### config.mk
export PLATFORM = asap7
export DESIGN_NAME = alu_operand_stage_flat
export DESIGN_NICKNAME = d
export VERILOG_FILES = /design/src/rtl/alu_operand_stage_if.sv /design/src/rtl/alu_operand_stage.sv /design/src/flat_wrapper.sv
export SDC_FILE = /design/constraint.sdc
export NUM_CORES = 1
export LEC_CHECK = 0
export BUFFER_PORTS_ARGS = -buffer_cell BUFx2_ASAP7_75t_R
export CAP_MARGIN = 10
export CORE_MARGIN = 0.75
export CORE_UTILIZATION = 60
export CORNER = BC
export DETAILED_ROUTE_END_ITERATION = 10
export PLACE_DENSITY = 0.81
export SLEW_MARGIN = 20
export SYNTH_ARGS = -nofsm -noshare
export SYNTH_HDL_FRONTEND = slang
export SYNTH_SLANG_ARGS = --single-unit
### constraint.sdc
# times in ps, capacitances in fF
create_clock -name clk -period 275 [get_ports clk]
set_input_delay 27.5 -clock clk [delete_from_list [all_inputs] [get_ports clk]]
set_output_delay 27.5 -clock clk [all_outputs]
set_load 2 [all_outputs]
### src/rtl/alu_operand_stage_if.sv
// Handshake bundle between decode, writeback forwarding and the ALU.
// master: decode/ALU side (drives in_*, fwd_*, flush, out_ready); slave: the stage.
interface alu_operand_stage_if #(
    parameter int DATA_WIDTH = 32,
    parameter int REG_ADDR_W = 5
) ();
    logic                  flush;
    logic                  in_valid;
    logic                  in_ready;
    logic [DATA_WIDTH-1:0] in_rs1_data;
    logic [DATA_WIDTH-1:0] in_rs2_data;
    logic [REG_ADDR_W-1:0] in_rs1_addr;
    logic [REG_ADDR_W-1:0] in_rs2_addr;
    logic [DATA_WIDTH-1:0] in_pc;
    logic [DATA_WIDTH-1:0] in_imm;
    logic [1:0]            in_a_sel;
    logic [1:0]            in_b_sel;
    logic [2:0]            in_alu_op;
    logic [REG_ADDR_W-1:0] in_rd;
    logic                  fwd_valid;
    logic [REG_ADDR_W-1:0] fwd_rd;
    logic [DATA_WIDTH-1:0] fwd_data;
    logic                  out_valid;
    logic                  out_ready;
    logic [DATA_WIDTH-1:0] alu_a;
    logic [DATA_WIDTH-1:0] alu_b;
    logic [2:0]            alu_op;
    logic [REG_ADDR_W-1:0] out_rd;

    modport master (
        output flush, in_valid, in_rs1_data, in_rs2_data,
        output in_rs1_addr, in_rs2_addr, in_pc, in_imm,
        output in_a_sel, in_b_sel, in_alu_op, in_rd,
        output fwd_valid, fwd_rd, fwd_data, out_ready,
        input  in_ready, out_valid, alu_a, alu_b, alu_op, out_rd
    );

    modport slave (
        input  flush, in_valid, in_rs1_data, in_rs2_data,
        input  in_rs1_addr, in_rs2_addr, in_pc, in_imm,
        input  in_a_sel, in_b_sel, in_alu_op, in_rd,
        input  fwd_valid, fwd_rd, fwd_data, out_ready,
        output in_ready, out_valid, alu_a, alu_b, alu_op, out_rd
    );
endinterface

### src/rtl/alu_operand_stage.sv
// Registered ALU issue stage: main + skid entry, operand select, WB forwarding.
// Ports: clk, rst_n (async active-low), bus (slave view of alu_operand_stage_if).
module alu_operand_stage #(
    parameter int DATA_WIDTH = 32,
    parameter int REG_ADDR_W = 5
) (
    input  logic               clk,
    input  logic               rst_n,
    alu_operand_stage_if.slave bus
);
    typedef struct packed {
        logic [DATA_WIDTH-1:0] rs1_data;
        logic [DATA_WIDTH-1:0] rs2_data;
        logic [DATA_WIDTH-1:0] pc;
        logic [DATA_WIDTH-1:0] imm;
        logic [REG_ADDR_W-1:0] rs1_addr;
        logic [REG_ADDR_W-1:0] rs2_addr;
        logic [REG_ADDR_W-1:0] rd;
        logic [1:0]            a_sel;
        logic [1:0]            b_sel;
        logic [2:0]            alu_op;
    } entry_t;

    typedef enum logic [1:0] {
        EMPTY = 2'd0,
        ONE   = 2'd1,
        FULL  = 2'd2
    } state_t;

    state_t state_q, state_n;
    entry_t main_q, main_n;
    entry_t skid_q, skid_n;
    entry_t in_e;
    logic   accept;
    logic   consume;

    // Entries keep raw register values so a later writeback can still patch them.
    function automatic entry_t fwd(
        input entry_t                e,
        input logic                  v,
        input logic [REG_ADDR_W-1:0] rd,
        input logic [DATA_WIDTH-1:0] d
    );
        entry_t r;
        r = e;
        if (v && rd != '0 && rd == e.rs1_addr) r.rs1_data = d;
        if (v && rd != '0 && rd == e.rs2_addr) r.rs2_data = d;
        return r;
    endfunction

    always_comb begin
        in_e          = '0;
        in_e.rs1_data = bus.in_rs1_data;
        in_e.rs2_data = bus.in_rs2_data;
        in_e.pc       = bus.in_pc;
        in_e.imm      = bus.in_imm;
        in_e.rs1_addr = bus.in_rs1_addr;
        in_e.rs2_addr = bus.in_rs2_addr;
        in_e.rd       = bus.in_rd;
        in_e.a_sel    = bus.in_a_sel;
        in_e.b_sel    = bus.in_b_sel;
        in_e.alu_op   = bus.in_alu_op;
    end

    assign accept  = bus.in_valid && (state_q != FULL);
    assign consume = (state_q != EMPTY) && bus.out_ready;

    always_comb begin
        entry_t in_f;
        entry_t main_f;
        entry_t skid_f;
        in_f    = fwd(in_e, bus.fwd_valid, bus.fwd_rd, bus.fwd_data);
        main_f  = fwd(main_q, bus.fwd_valid, bus.fwd_rd, bus.fwd_data);
        skid_f  = fwd(skid_q, bus.fwd_valid, bus.fwd_rd, bus.fwd_data);
        state_n = state_q;
        main_n  = main_f;
        skid_n  = skid_f;
        if (bus.flush) begin
            state_n = EMPTY;
        end else begin
            unique case (state_q)
                EMPTY: begin
                    if (accept) begin
                        main_n  = in_f;
                        state_n = ONE;
                    end
                end
                ONE: begin
                    if (consume && accept) begin
                        main_n = in_f;
                    end else if (consume) begin
                        state_n = EMPTY;
                    end else if (accept) begin
                        skid_n  = in_f;
                        state_n = FULL;
                    end
                end
                FULL: begin
                    if (consume) begin
                        main_n  = skid_f;
                        state_n = ONE;
                    end
                end
                default: state_n = EMPTY;
            endcase
        end
    end

    always_ff @(posedge clk or negedge rst_n) begin
        if (!rst_n) begin
            state_q <= EMPTY;
            main_q  <= '0;
            skid_q  <= '0;
        end else begin
            state_q <= state_n;
            main_q  <= main_n;
            skid_q  <= skid_n;
        end
    end

    // Reserved selects fall through to zero.
    always_comb begin
        bus.alu_a = '0;
        unique case (main_q.a_sel)
            2'd0:    bus.alu_a = main_q.rs1_data;
            2'd1:    bus.alu_a = main_q.pc;
            default: bus.alu_a = '0;
        endcase
    end

    always_comb begin
        bus.alu_b = '0;
        unique case (main_q.b_sel)
            2'd0:    bus.alu_b = main_q.rs2_data;
            2'd1:    bus.alu_b = main_q.imm;
            2'd2:    bus.alu_b = DATA_WIDTH'(4);
            default: bus.alu_b = '0;
        endcase
    end

    assign bus.alu_op    = main_q.alu_op;
    assign bus.out_rd    = main_q.rd;
    assign bus.out_valid = (state_q != EMPTY);
    assign bus.in_ready  = (state_q != FULL);
endmodule

### src/flat_wrapper.sv
// flat-port wrapper written by rule: the top's interface ports become plain ports
module alu_operand_stage_flat 
#(
    parameter int DATA_WIDTH = 32,
    parameter int REG_ADDR_W = 5
)
  (clk, rst_n, bus_flush, bus_in_valid, bus_in_rs1_data, bus_in_rs2_data, bus_in_rs1_addr, bus_in_rs2_addr, bus_in_pc, bus_in_imm, bus_in_a_sel, bus_in_b_sel, bus_in_alu_op, bus_in_rd, bus_fwd_valid, bus_fwd_rd, bus_fwd_data, bus_out_ready, bus_in_ready, bus_out_valid, bus_alu_a, bus_alu_b, bus_alu_op, bus_out_rd);
  alu_operand_stage_if #(.DATA_WIDTH(DATA_WIDTH), .REG_ADDR_W(REG_ADDR_W)) bus_i ();
  input  logic clk;
  input  logic rst_n;
  input wire logic [$bits(bus_i.flush)-1:0] bus_flush;
  input wire logic [$bits(bus_i.in_valid)-1:0] bus_in_valid;
  input wire logic [$bits(bus_i.in_rs1_data)-1:0] bus_in_rs1_data;
  input wire logic [$bits(bus_i.in_rs2_data)-1:0] bus_in_rs2_data;
  input wire logic [$bits(bus_i.in_rs1_addr)-1:0] bus_in_rs1_addr;
  input wire logic [$bits(bus_i.in_rs2_addr)-1:0] bus_in_rs2_addr;
  input wire logic [$bits(bus_i.in_pc)-1:0] bus_in_pc;
  input wire logic [$bits(bus_i.in_imm)-1:0] bus_in_imm;
  input wire logic [$bits(bus_i.in_a_sel)-1:0] bus_in_a_sel;
  input wire logic [$bits(bus_i.in_b_sel)-1:0] bus_in_b_sel;
  input wire logic [$bits(bus_i.in_alu_op)-1:0] bus_in_alu_op;
  input wire logic [$bits(bus_i.in_rd)-1:0] bus_in_rd;
  input wire logic [$bits(bus_i.fwd_valid)-1:0] bus_fwd_valid;
  input wire logic [$bits(bus_i.fwd_rd)-1:0] bus_fwd_rd;
  input wire logic [$bits(bus_i.fwd_data)-1:0] bus_fwd_data;
  input wire logic [$bits(bus_i.out_ready)-1:0] bus_out_ready;
  output wire logic [$bits(bus_i.in_ready)-1:0] bus_in_ready;
  output wire logic [$bits(bus_i.out_valid)-1:0] bus_out_valid;
  output wire logic [$bits(bus_i.alu_a)-1:0] bus_alu_a;
  output wire logic [$bits(bus_i.alu_b)-1:0] bus_alu_b;
  output wire logic [$bits(bus_i.alu_op)-1:0] bus_alu_op;
  output wire logic [$bits(bus_i.out_rd)-1:0] bus_out_rd;
  assign bus_i.flush = bus_flush;
  assign bus_i.in_valid = bus_in_valid;
  assign bus_i.in_rs1_data = bus_in_rs1_data;
  assign bus_i.in_rs2_data = bus_in_rs2_data;
  assign bus_i.in_rs1_addr = bus_in_rs1_addr;
  assign bus_i.in_rs2_addr = bus_in_rs2_addr;
  assign bus_i.in_pc = bus_in_pc;
  assign bus_i.in_imm = bus_in_imm;
  assign bus_i.in_a_sel = bus_in_a_sel;
  assign bus_i.in_b_sel = bus_in_b_sel;
  assign bus_i.in_alu_op = bus_in_alu_op;
  assign bus_i.in_rd = bus_in_rd;
  assign bus_i.fwd_valid = bus_fwd_valid;
  assign bus_i.fwd_rd = bus_fwd_rd;
  assign bus_i.fwd_data = bus_fwd_data;
  assign bus_i.out_ready = bus_out_ready;
  assign bus_in_ready = bus_i.in_ready;
  assign bus_out_valid = bus_i.out_valid;
  assign bus_alu_a = bus_i.alu_a;
  assign bus_alu_b = bus_i.alu_b;
  assign bus_alu_op = bus_i.alu_op;
  assign bus_out_rd = bus_i.out_rd;
  alu_operand_stage #(.DATA_WIDTH(DATA_WIDTH), .REG_ADDR_W(REG_ADDR_W)) u_core (.clk(clk), .rst_n(rst_n), .bus(bus_i));
endmodule
==> reports/results.ini, run 1 <==
[outcome]
status = complete, but fails checks
violations = negative hold slack, negative setup slack

[floorplan]
ios = 267
start_util_pct = 60.3
die_area_um2 = 539
die_x_um = 23.2
die_h_um = 23.2
rows = 80
core_area_um2 = 469

[global_routing]
use_m3_pct = 37.2
grt-ovfl-total = 0
grt_first_pass_wirelength_um = 12200
grt_pass1_vias = 22400
use_m4_pct = 4.52
grt_max_degree = 78
use_m2_pct = 41.8
grt-busiest-layer = M2
grtUsageTotal_pct = 17.7

[logic_synthesis]
synth_top_area_share_pct = 40.5
yosysMostFrequentCell = DFFASRHQNx1
async_flop_share_pct = 100
synth_area_um2 = 283
synth_top_area_cell = DFFASRHQNx1
yosysWarnings = 1
synth_cell_types = 32
ys_seq_area_share_pct = 40.5
syn_avg_cell_area_um2 = 0.134
syn_inst = 2111
yosys-top-cells-area = DFFASRHQNx1 40%, OA211x2 8.8%, OA21x2 8.6%
ys_ff_latch = 302
ys.flop_type = DFFASRHQNx1
synthTopCellsByCount = 302 x DFFASRHQNx1, 240 x INVx1, 239 x OA21x2

[timing]
finalClockSkew_ps = 8.76
max_slew_margin_pct = 41.5
fin_ws_ps = -10.2
hold_viol_final = 8
grt_setup_unrepaired = false
hold-worst-slack_ps = -1.30
setup_viol = 5
tightest_slew_ps = 187
max_freq_ghz = 3.51
period_needed_ps = 285
slew_violations = 0
fin_crit_sh_pct = 104

[layout]
seq_area_um2 = 114
final_layout_size_suffix_gt1_share_pct = 46.5
area_delta_synth_final_pct = 21.7
antenna_cells = 0
fillers = 2354
fin_nets = 3085
final_cells = 3064
multi_input_area_um2 = 142

[route]
wire_per_inst_um = 2.68
drt_iter0_markers = 833
vias = 25100
drt-total-wl_um = 8220
drc = 0
via_per_inst = 8.20
dr.pass1.iters = 4
drtAntennaViolNets = 0

[worst_setup_path]
arrival_ps = 345
cpPeakStageDelay_ps = 55
ff2ff_setup_slack_ps = -10
r2r_cells = 6
cp_top_family = compound AO/OA/AOI/OAI gates
critPathLaunchType = flop
critPathBufInv = 1
reg2reg_to = u_core.main_q[142]
path_class = reg2reg
path_max_fanout = 77
cp_cell_sequence = AND2x2, AO21x1, AOI22x1, BUFx24, OA211x2, OR3x1
critPathCaptureType = flop
critPathSlowestCell = DFFASRHQNx1
r2r_start = u_core.state_q[1]
cp_data_required_time_ps = 335

[clock_tree]
clk_pin_slew_worst_paths_ps = 15
clk_latency_ps = 71
cts-root-buf = BUFx8
clk_path_buf_depth = 3
clock-sinks = 302
post_cts_resized = 0
numCtsBuffers = 18
cts_tree = done
cts_htree_levels = 1

[placement]
place_inst = 2686
io_buffers = 266
dp_slack_ps = 5.91
gp_congestion = 0.608
dp_hpwl_um = 5360

[job]
cap_violations = 0

[pwr]
static-leakage-power_nw = 180
p_per_area_nw_per_um2 = 18500
p_total_w = 0.00636
peakVddDrop_uv = 13600

[hold_path]
min_path_type = in2async

[report_power, final]
part	internal [W]	switching (W)	total, W
Combinational	0.00147	0.00117	0.00264
Clock	0.000692	0.000636	0.00133
Sequential	0.00213	0.000268	0.00239
[cell families (layout without fill, tap and decap cells)]
kind of cell	count (synthesis)	count (layout)	share of synthesized area [%]
compound gates	834	835	32.4
simple gates	463	463	14.7
buf+inv	461	952	9.59
flops	302	302	40.5
xor+xnor	50	50	2.85
other cells	1	302	0.0155
[cell type report]
cell class / count / share of cell area [%]
Clock buffer: 25 / 1.92
Sequential cell: 302 / 33.2
Tap cell: 160 / 1.35
Timing Repair Buffer: 680 / 15.2
Tie cell: 302 / 3.83
Inverter: 240 / 3.05
Multi-Input combinational cell: 1348 / 41.1
Clock inverter: 7 / 0.258
[routing by layer]
layer | part of all wire, % | vias up | wire length (µm)
M5 | 3.1 | 2 | 252
M4 | 18 | 252 | 1450
M6 | 0.024 | 0 | 2
M2 | 29 | 13400 | 2400
M7 | 0 | - | 0
M1 | - | 8704 | -
M3 | 50 | 2769 | 4110
[metrics by stage]
step | hold WS, ps | util, % | cell area, µm² | TNS (ps)
5_1_grt | 0.0259 | 73.5 | 345 | 0
6_report | -1.30 | 73.5 | 345 | -39.7
2_1_floorplan | 10.6 | - | 296 | 0
4_1_cts | 0.108 | 73.3 | 344 | 0
3_3_place_gp | 28.6 | 66.5 | 312 | 0
3_5_place_dp | 27.8 | 66.5 | 312 | 0
[worst reg2reg max path: stages, from the launching register on]
cell and delay (ps):
DFFASRHQNx1 55, AND2x2 25, AO21x1 16, AOI22x1 16, BUFx24 30, OA211x2 114, OR3x1 20
[worst max-delay path by stage]
stage / from / to / slack, ps / cells past startpoint
6_report: u_core.state_q[1] / u_core.main_q[142] / -10 / 6
2_1_floorplan: bus_fwd_rd[1] / u_core.skid_q[100] / 60 / 8
5_1_grt: u_core.state_q[1] / u_core.main_q[142] / 6 / 6
4_1_cts: u_core.main_q[5] / bus_alu_a[1] / 3 / 4
3_5_place_dp: bus_fwd_rd[2] / u_core.skid_q[91] / 6 / 6
3_3_place_gp: bus_fwd_rd[2] / u_core.skid_q[91] / 12 / 6
[what timing repair did]
action	CTS	global route
hold buffers	338	2
hold endpoints to repair	240	2
setup buffers	0	5
setup endpoints to repair	0	23
[flip-flops by register name, summed over array words and instances, names as in the netlist]
register           count
u_core.state_q         2
u_core.main_q        142
u_core.bus.out_rd      5
u_core.skid_q        150
u_core.bus.alu_op      3
[layout by cell type, fill, tap and decap left out, drive strengths merged]
cell,n
BUF,705
OA21,239
AOI21,2
OR2,5
TIEHI,302
CKINVDC,1
XNOR2,20
AO22,87
AND3,75
AO21,187
NAND2,71
XOR2,30
AND5,6
OR5,5
NOR2,3
INV,246
DFFASRHQN,302
OR3,208
AO221,7
AND2,89
OAI21,64
OA211,214
AO222,32
AOI22,1
OA22,2
OR4,1
No activity file was read; power rests on OpenSTA's default activity.
==> run 2: changes to the inputs <==
--- a/config.mk
+++ b/config.mk
@@ -5,13 +5,15 @@
 export SDC_FILE = /design/constraint.sdc
 export NUM_CORES = 1
 export LEC_CHECK = 0
-export BUFFER_PORTS_ARGS = -buffer_cell BUFx2_ASAP7_75t_R
+export ABC_AREA = 1
 export CAP_MARGIN = 10
 export CORE_MARGIN = 0.75
 export CORE_UTILIZATION = 60
 export CORNER = BC
 export DETAILED_ROUTE_END_ITERATION = 10
-export PLACE_DENSITY = 0.81
+export DONT_BUFFER_PORTS = 1
+export PLACE_DENSITY = 0.76
+export SETUP_SLACK_MARGIN = 50.0
 export SLEW_MARGIN = 20
 export SYNTH_ARGS = -nofsm -noshare
 export SYNTH_HDL_FRONTEND = slang
==> run 2 against run 1 <==
- the flow finishes with violations (negative hold slack)
- total power up 31%
- routed wire length increased by 9.3%
- sequential share of layout area decreased by 3.5 points
- area after synthesis is 11% higher
- global-route usage down 0.56 points
==> reports/results.ini, run 2 <==
[placement]
dp_slack_ps = 28.9
dp_hpwl_um = 5670
io_buffers = 0
gp_congestion = 0.588

[logic_synthesis]
yosys.area_share.adder_pct = 0
yosysMostFrequentCell = INVx1
synth_top_area_share_pct = 36.3
synthTopCellsByCount = 324 x INVx1, 302 x DFFASRHQNx1, 257 x AOI21x1, 257 x OAI21x1, 243 x AO21x1
synth_cell_types = 29
ys_seq_area_share_pct = 36.3
ys_ff_latch = 302
synth-simple-area-share_pct = 18.3
synth_compound_area_share_pct = 32.1
synth_comb_area_leader = compound AO/OA/AOI/OAI gates
syn_inst = 2342
async_flop_share_pct = 100
synth_xor_area_share_pct = 1.93
synth_area_um2 = 315
synth_top_area_cell = DFFASRHQNx1
syn_avg_cell_area_um2 = 0.135
yosys-top-cells-area = DFFASRHQNx1 36%, AOI21x1 9.5%, OAI21x1 9.5%
ys.flop_type = DFFASRHQNx1
yosysWarnings = 1

[pwr]
p_per_area_nw_per_um2 = 21500
p_seq_share_pct = 36.5
static-leakage-power_nw = 189
peakVddDrop_uv = 7400
netSwitchingFraction_pct = 40.8
p_switching_w = 0.00339
combPwrFrac_pct = 47.2
p_int_w = 0.00491
clkPwrFrac_pct = 16.3

[layout]
top_register = u_core.skid_q
largest_reg_flops = 150
utilization_pct = 74.2
area_delta_synth_final_pct = 22.4
antenna_cells = 0
mostFrequentLayoutCells = 633 x BUFx2, 322 x INVx1, 302 x DFFASRHQNx1, 302 x TIEHIx1
fin_nets = 3395
final_common_cell = BUFx2
final_layout_size_suffix_gt1_share_pct = 28.1

[timing]
period_needed_ps = 234
max_slew_margin_pct = 30.7
hold-worst-slack_ps = -1.71
max_freq_ghz = 4.27
grt_setup_unrepaired = true
finalClockSkew_ps = 8.24
hold_viol_final = 1
fin_ws_ps = 40.6
setup_viol = 0
fin_crit_sh_pct = 85.2
slew_violations = 0
tightest_slew_ps = 222
tns_ps = 0

[floorplan]
start_util_pct = 60.7
die_area_um2 = 596
rows = 84
die_x_um = 24.4
die_h_um = 24.4
ios = 267
core_area_um2 = 519

[worst_setup_path]
arrival_ps = 286
ff2ff_setup_slack_ps = 41
path_max_fanout = 44
critPathLaunchType = flop
r2r_cells = 7
critPathCaptureType = flop
cp_data_required_time_ps = 326
r2r_start = u_core.state_q[1]
path_class = reg2reg
reg2reg_to = u_core.main_q[69]

[route]
via_per_inst = 7.71
vias = 26100
dr.pass1.iters = 5
drtAntennaViolNets = 0
drt-total-wl_um = 8980
wire_per_inst_um = 2.65
drt_iter0_markers = 630
drc = 0

[hold_path]
whs_path_depth = 6
min_to = u_core.main_q[136]
min_from = bus_in_rs1_data[18]
min_path_type = in2reg

[global_routing]
grt-ovfl-total = 0
grt_max_degree = 90
grt_first_pass_wirelength_um = 12800
grt_pass1_vias = 22800
grtUsageTotal_pct = 17.2

[clock_tree]
cts_tree = done
clk_latency_ps = 70
numCtsBuffers = 18
cts_htree_levels = 1
cts-root-buf = BUFx8
clk_path_buf_depth = 3
clk_pin_slew_worst_paths_ps = 18
clock-sinks = 302

[outcome]
status = complete, but fails checks
violations = negative hold slack

[job]
cap_violations = 0

## run 2: cell count changes after synthesis, sizes merged, moves of 75 or more
cell and delta:
NAND2 +130, AND3 -75, NAND3 +136, AND2 -86
OA21 -238, OR3 -208, NOR2 +191, INV +86
AOI21 +255, OA211 -213, OAI21 +194
## run 2: power by group through the flow
stage          combinational, W  clock, W  sequential [W]
3_5_place_dp            0.00333         0         0.00304
6_report                0.00392   0.00135         0.00303
3_3_place_gp            0.00328         0         0.00304
2_1_floorplan           0.00305         0         0.00296
5_1_grt                 0.00406   0.00139         0.00306
4_1_cts                 0.00366   0.00134         0.00302
## run 2: cell type report
cell class,count,area [µm²]
Fill cell,2350,134
Tie cell,302,13.2
Multi-Input combinational cell,1489,168
Inverter,326,14.3
Sequential cell,302,114
Timing Repair Buffer,763,63.4
Tap cell,168,4.90
Clock inverter,8,0.656
Clock buffer,24,6.71
## run 2: critical path: stages (launching register included)
cell	delay [ps]
DFFASRHQNx1	46
BUFx3	20
NAND2x1	10
AO21x2	26
INVx2	19
BUFx6f	19
AO22x1	28
AO21x1	15
## run 2: what timing repair did
action / in CTS / in global routing
endpoints found under the hold margin: 418 / 89
setup endpoints to repair: 214 / 160
hold buffers: 544 / 89
pin swaps: 2 / 44
resized for setup: 32 / 77
cloned: 2 / 9
setup buffers: 12 / 23
## run 2: cell families after synthesis
family,after synthesis
XOR/XNOR,38
other,1
AO/OA/AOI/OAI,909
AND/OR/NAND/NOR,539
buffers and inverters,553
flip-flops,302
## run 2: worst max path at each step
stage,slack [ps],to,cells past startpoint,startpoint
after floorplan,63,u_core.main_q[115],11,u_core.state_q[0]
after global placement,34,u_core.main_q[146],10,u_core.state_q[0]
after detailed placement,29,u_core.main_q[145],10,u_core.state_q[0]
after CTS,48,bus_alu_a[0],3,u_core.main_q[6]
after global routing,39,u_core.main_q[105],11,u_core.state_q[0]
final,41,u_core.main_q[69],7,u_core.state_q[1]
## run 2: per-layer routing
metal,track usage (%),vias up,wire [µm]
M5,2.29,2,222
M1,-,9098,-
M6,0,0,0
M2,40.6,14200,2800
M7,0,-,0
M3,36.6,2533,4620
M4,4.06,227,1330
## run 2: stage by stage
step                      total power, W  cell area, µm²  std cells
after global placement           0.00632             323       2671
after floorplan                  0.00601             328       2643
final                            0.00830             385       3382
after CTS                        0.00802             373       3261
after detailed placement         0.00637             323       2671
after global routing             0.00850             385       3382
==> run 3: changes to the inputs <==
--- a/config.mk
+++ b/config.mk
@@ -5,7 +5,6 @@
 export SDC_FILE = /design/constraint.sdc
 export NUM_CORES = 1
 export LEC_CHECK = 0
-export ABC_AREA = 1
 export CAP_MARGIN = 10
 export CORE_MARGIN = 0.75
 export CORE_UTILIZATION = 60
==> run 3 against run 2 <==
- the flow now finishes without violations
- die area decreased by 9.6%
- final area decreased by 8.4%
- worst setup slack got worse by 4.2 ps
- sequential cell count unchanged
- total power decreased by 24%
- hold slack improved by 3.0 ps
- core utilization increased by 1.1 points
- combinational power decreased by 34%
- clock skew decreased by 1.3 ps
- register-to-register slack got worse by 4 ps
- critical path depth increased by 1
==> reports/results.ini, run 3 (same netlist as run 1, synthesis figures left out) <==
[timing]
hold-worst-slack_ps = 1.30
fin_crit_sh_pct = 86.8
finalClockSkew_ps = 6.96
tns_ps = 0
setup_viol = 0
slew_violations = 0
tightest_slew_ps = 320
grt_setup_unrepaired = true
hold_viol_final = 0
period_needed_ps = 239
max_freq_ghz = 4.19
max_slew_margin_pct = 0.0870

[layout]
largest_reg_flops = 150
mostFrequentLayoutCells = 551 x BUFx2, 302 x DFFASRHQNx1, 302 x TIEHIx1
final_common_cell = BUFx2
top_register = u_core.skid_q
final_layout_size_suffix_gt1_share_pct = 47.8
area_delta_synth_final_pct = 24.8
antenna_cells = 0
fin_nets = 3072

[hold_path]
min_path_type = in2reg

[worst_setup_path]
path_class = reg2reg
arrival_ps = 290
critPathCaptureType = flop
cpPeakStageDelay_ps = 48
critPathLaunchType = flop
cp_common_cell = BUFx6f
path_max_fanout = 11
critPathSlowestCell = DFFASRHQNx1
cp_cell_sequence = XNOR2x2, OR5x2, BUFx6f, BUFx12f, BUFx6f, OAI21x1, OA211x2, OR3x1
cp_data_required_time_ps = 326

[clock_tree]
clock-sinks = 302
cts_htree_levels = 1
clk_pin_slew_worst_paths_ps = 17
cts-root-buf = BUFx8
clk_path_buf_depth = 3
numCtsBuffers = 18
cts_tree = done
clk_latency_ps = 69

[route]
vias = 25900
dr.pass1.iters = 4
wl_m3_um = 4440
drt_iter0_markers = 759
m2_length_um = 2510
drt-total-wl_um = 8960
drtAntennaViolNets = 0
via_per_inst = 8.49
wl_m4_um = 1700
wire_per_inst_um = 2.94
drc = 0

[pwr]
static-leakage-power_nw = 197
p_per_area_nw_per_um2 = 17800
peakVddDrop_uv = 11200

[placement]
gp_congestion = 0.604
io_buffers = 0
dp_hpwl_um = 5240

[floorplan]
start_util_pct = 60.3
rows = 80
ios = 267
die_area_um2 = 539
die_h_um = 23.2
die_x_um = 23.2
core_area_um2 = 469

[global_routing]
grt_pass1_vias = 22000
grt_first_pass_wirelength_um = 12800
grt-ovfl-total = 0
grt_max_degree = 169
grtUsageTotal_pct = 18.9

[outcome]
status = complete, no violations

[job]
cap_violations = 0

-- run 3: final cells by class --
| type | instances | area [µm²] |
|---|---|---|
| Multi-Input combinational cell | 1350 | 145 |
| Inverter | 240 | 10.5 |
| Clock inverter | 4 | 0.671 |
| Sequential cell | 302 | 114 |
| Clock buffer | 27 | 6.44 |
| Fill cell | 2286 | 116 |
| Tie cell | 302 | 13.2 |
| Timing Repair Buffer | 665 | 58.5 |
| Tap cell | 160 | 4.67 |
-- run 3: worst paths after layout --
check | startpoint | to | slack [ps] | cells past startpoint
worst max-delay path | u_core.main_q[19] | u_core.main_q[136] | 36 | 8
worst min-delay path | bus_in_rs2_data[17] | u_core.skid_q[103] | 1 | 4
worst max register to register | u_core.main_q[19] | u_core.main_q[136] | 36 | 8
worst min register to register | u_core.skid_q[52] | u_core.skid_q[52] | 47 | 2
max in group asynchronous | rst_n | u_core.skid_q[35] | 74 | 8
min in group asynchronous | rst_n | u_core.main_q[81] | 6 | 5
-- run 3: power breakdown --
part | total (W) | switching, W | internal [W] | leakage [nW]
clock | 0.00128 | 0.000629 | 0.000656 | 6.67
sequential | 0.00241 | 0.000284 | 0.00213 | 34.7
combinational | 0.00258 | 0.00118 | 0.00140 | 155
total | 0.00627 | 0.00209 | 0.00418 | 197
-- run 3: metal layers --
metal,vias up,track usage (%),part of all wire (%)
M1,8681,-,-
M2,13800,44.2,28
M3,3097,38.9,50
M4,342,5.69,19
M5,8,4.03,3.4
M6,0,0,0.056
M7,-,0,0
-- run 3: what timing repair did --
action | CTS | global route
hold endpoints to repair | 432 | 59
pin swaps | 21 | 74
gates resized for setup | 64 | 101
hold buffers | 495 | 50
cloned | 12 | 13
endpoints found under the setup margin | 282 | 308
setup buffers | 27 | 18
-- run 3: per-stage QoR --
stage                     worst slack, ps  instance area, µm²  power [W]  std cells  utilization [%]
final                                36.4                 353    0.00627       3050             75.3
after global routing                 35.4                 353    0.00639       3050             75.3
after CTS                            40.7                 341    0.00607       2968             72.8
after detailed placement             22.9                 292    0.00451       2403             62.2
after global placement               23.6                 291    0.00448       2401             62.0
after floorplan                      59.9                 296    0.00427       2412                -
-- run 3: worst max-delay path, delay by kind of cell (launching register included) --
kind                      cells  cell delay [ps]
buffers and inverters         3               53
and+or+nand+nor               2               51
DFF                           1               48
AOI/OAI and AO/OA             2               29
xor gates and xnor gates      1               28
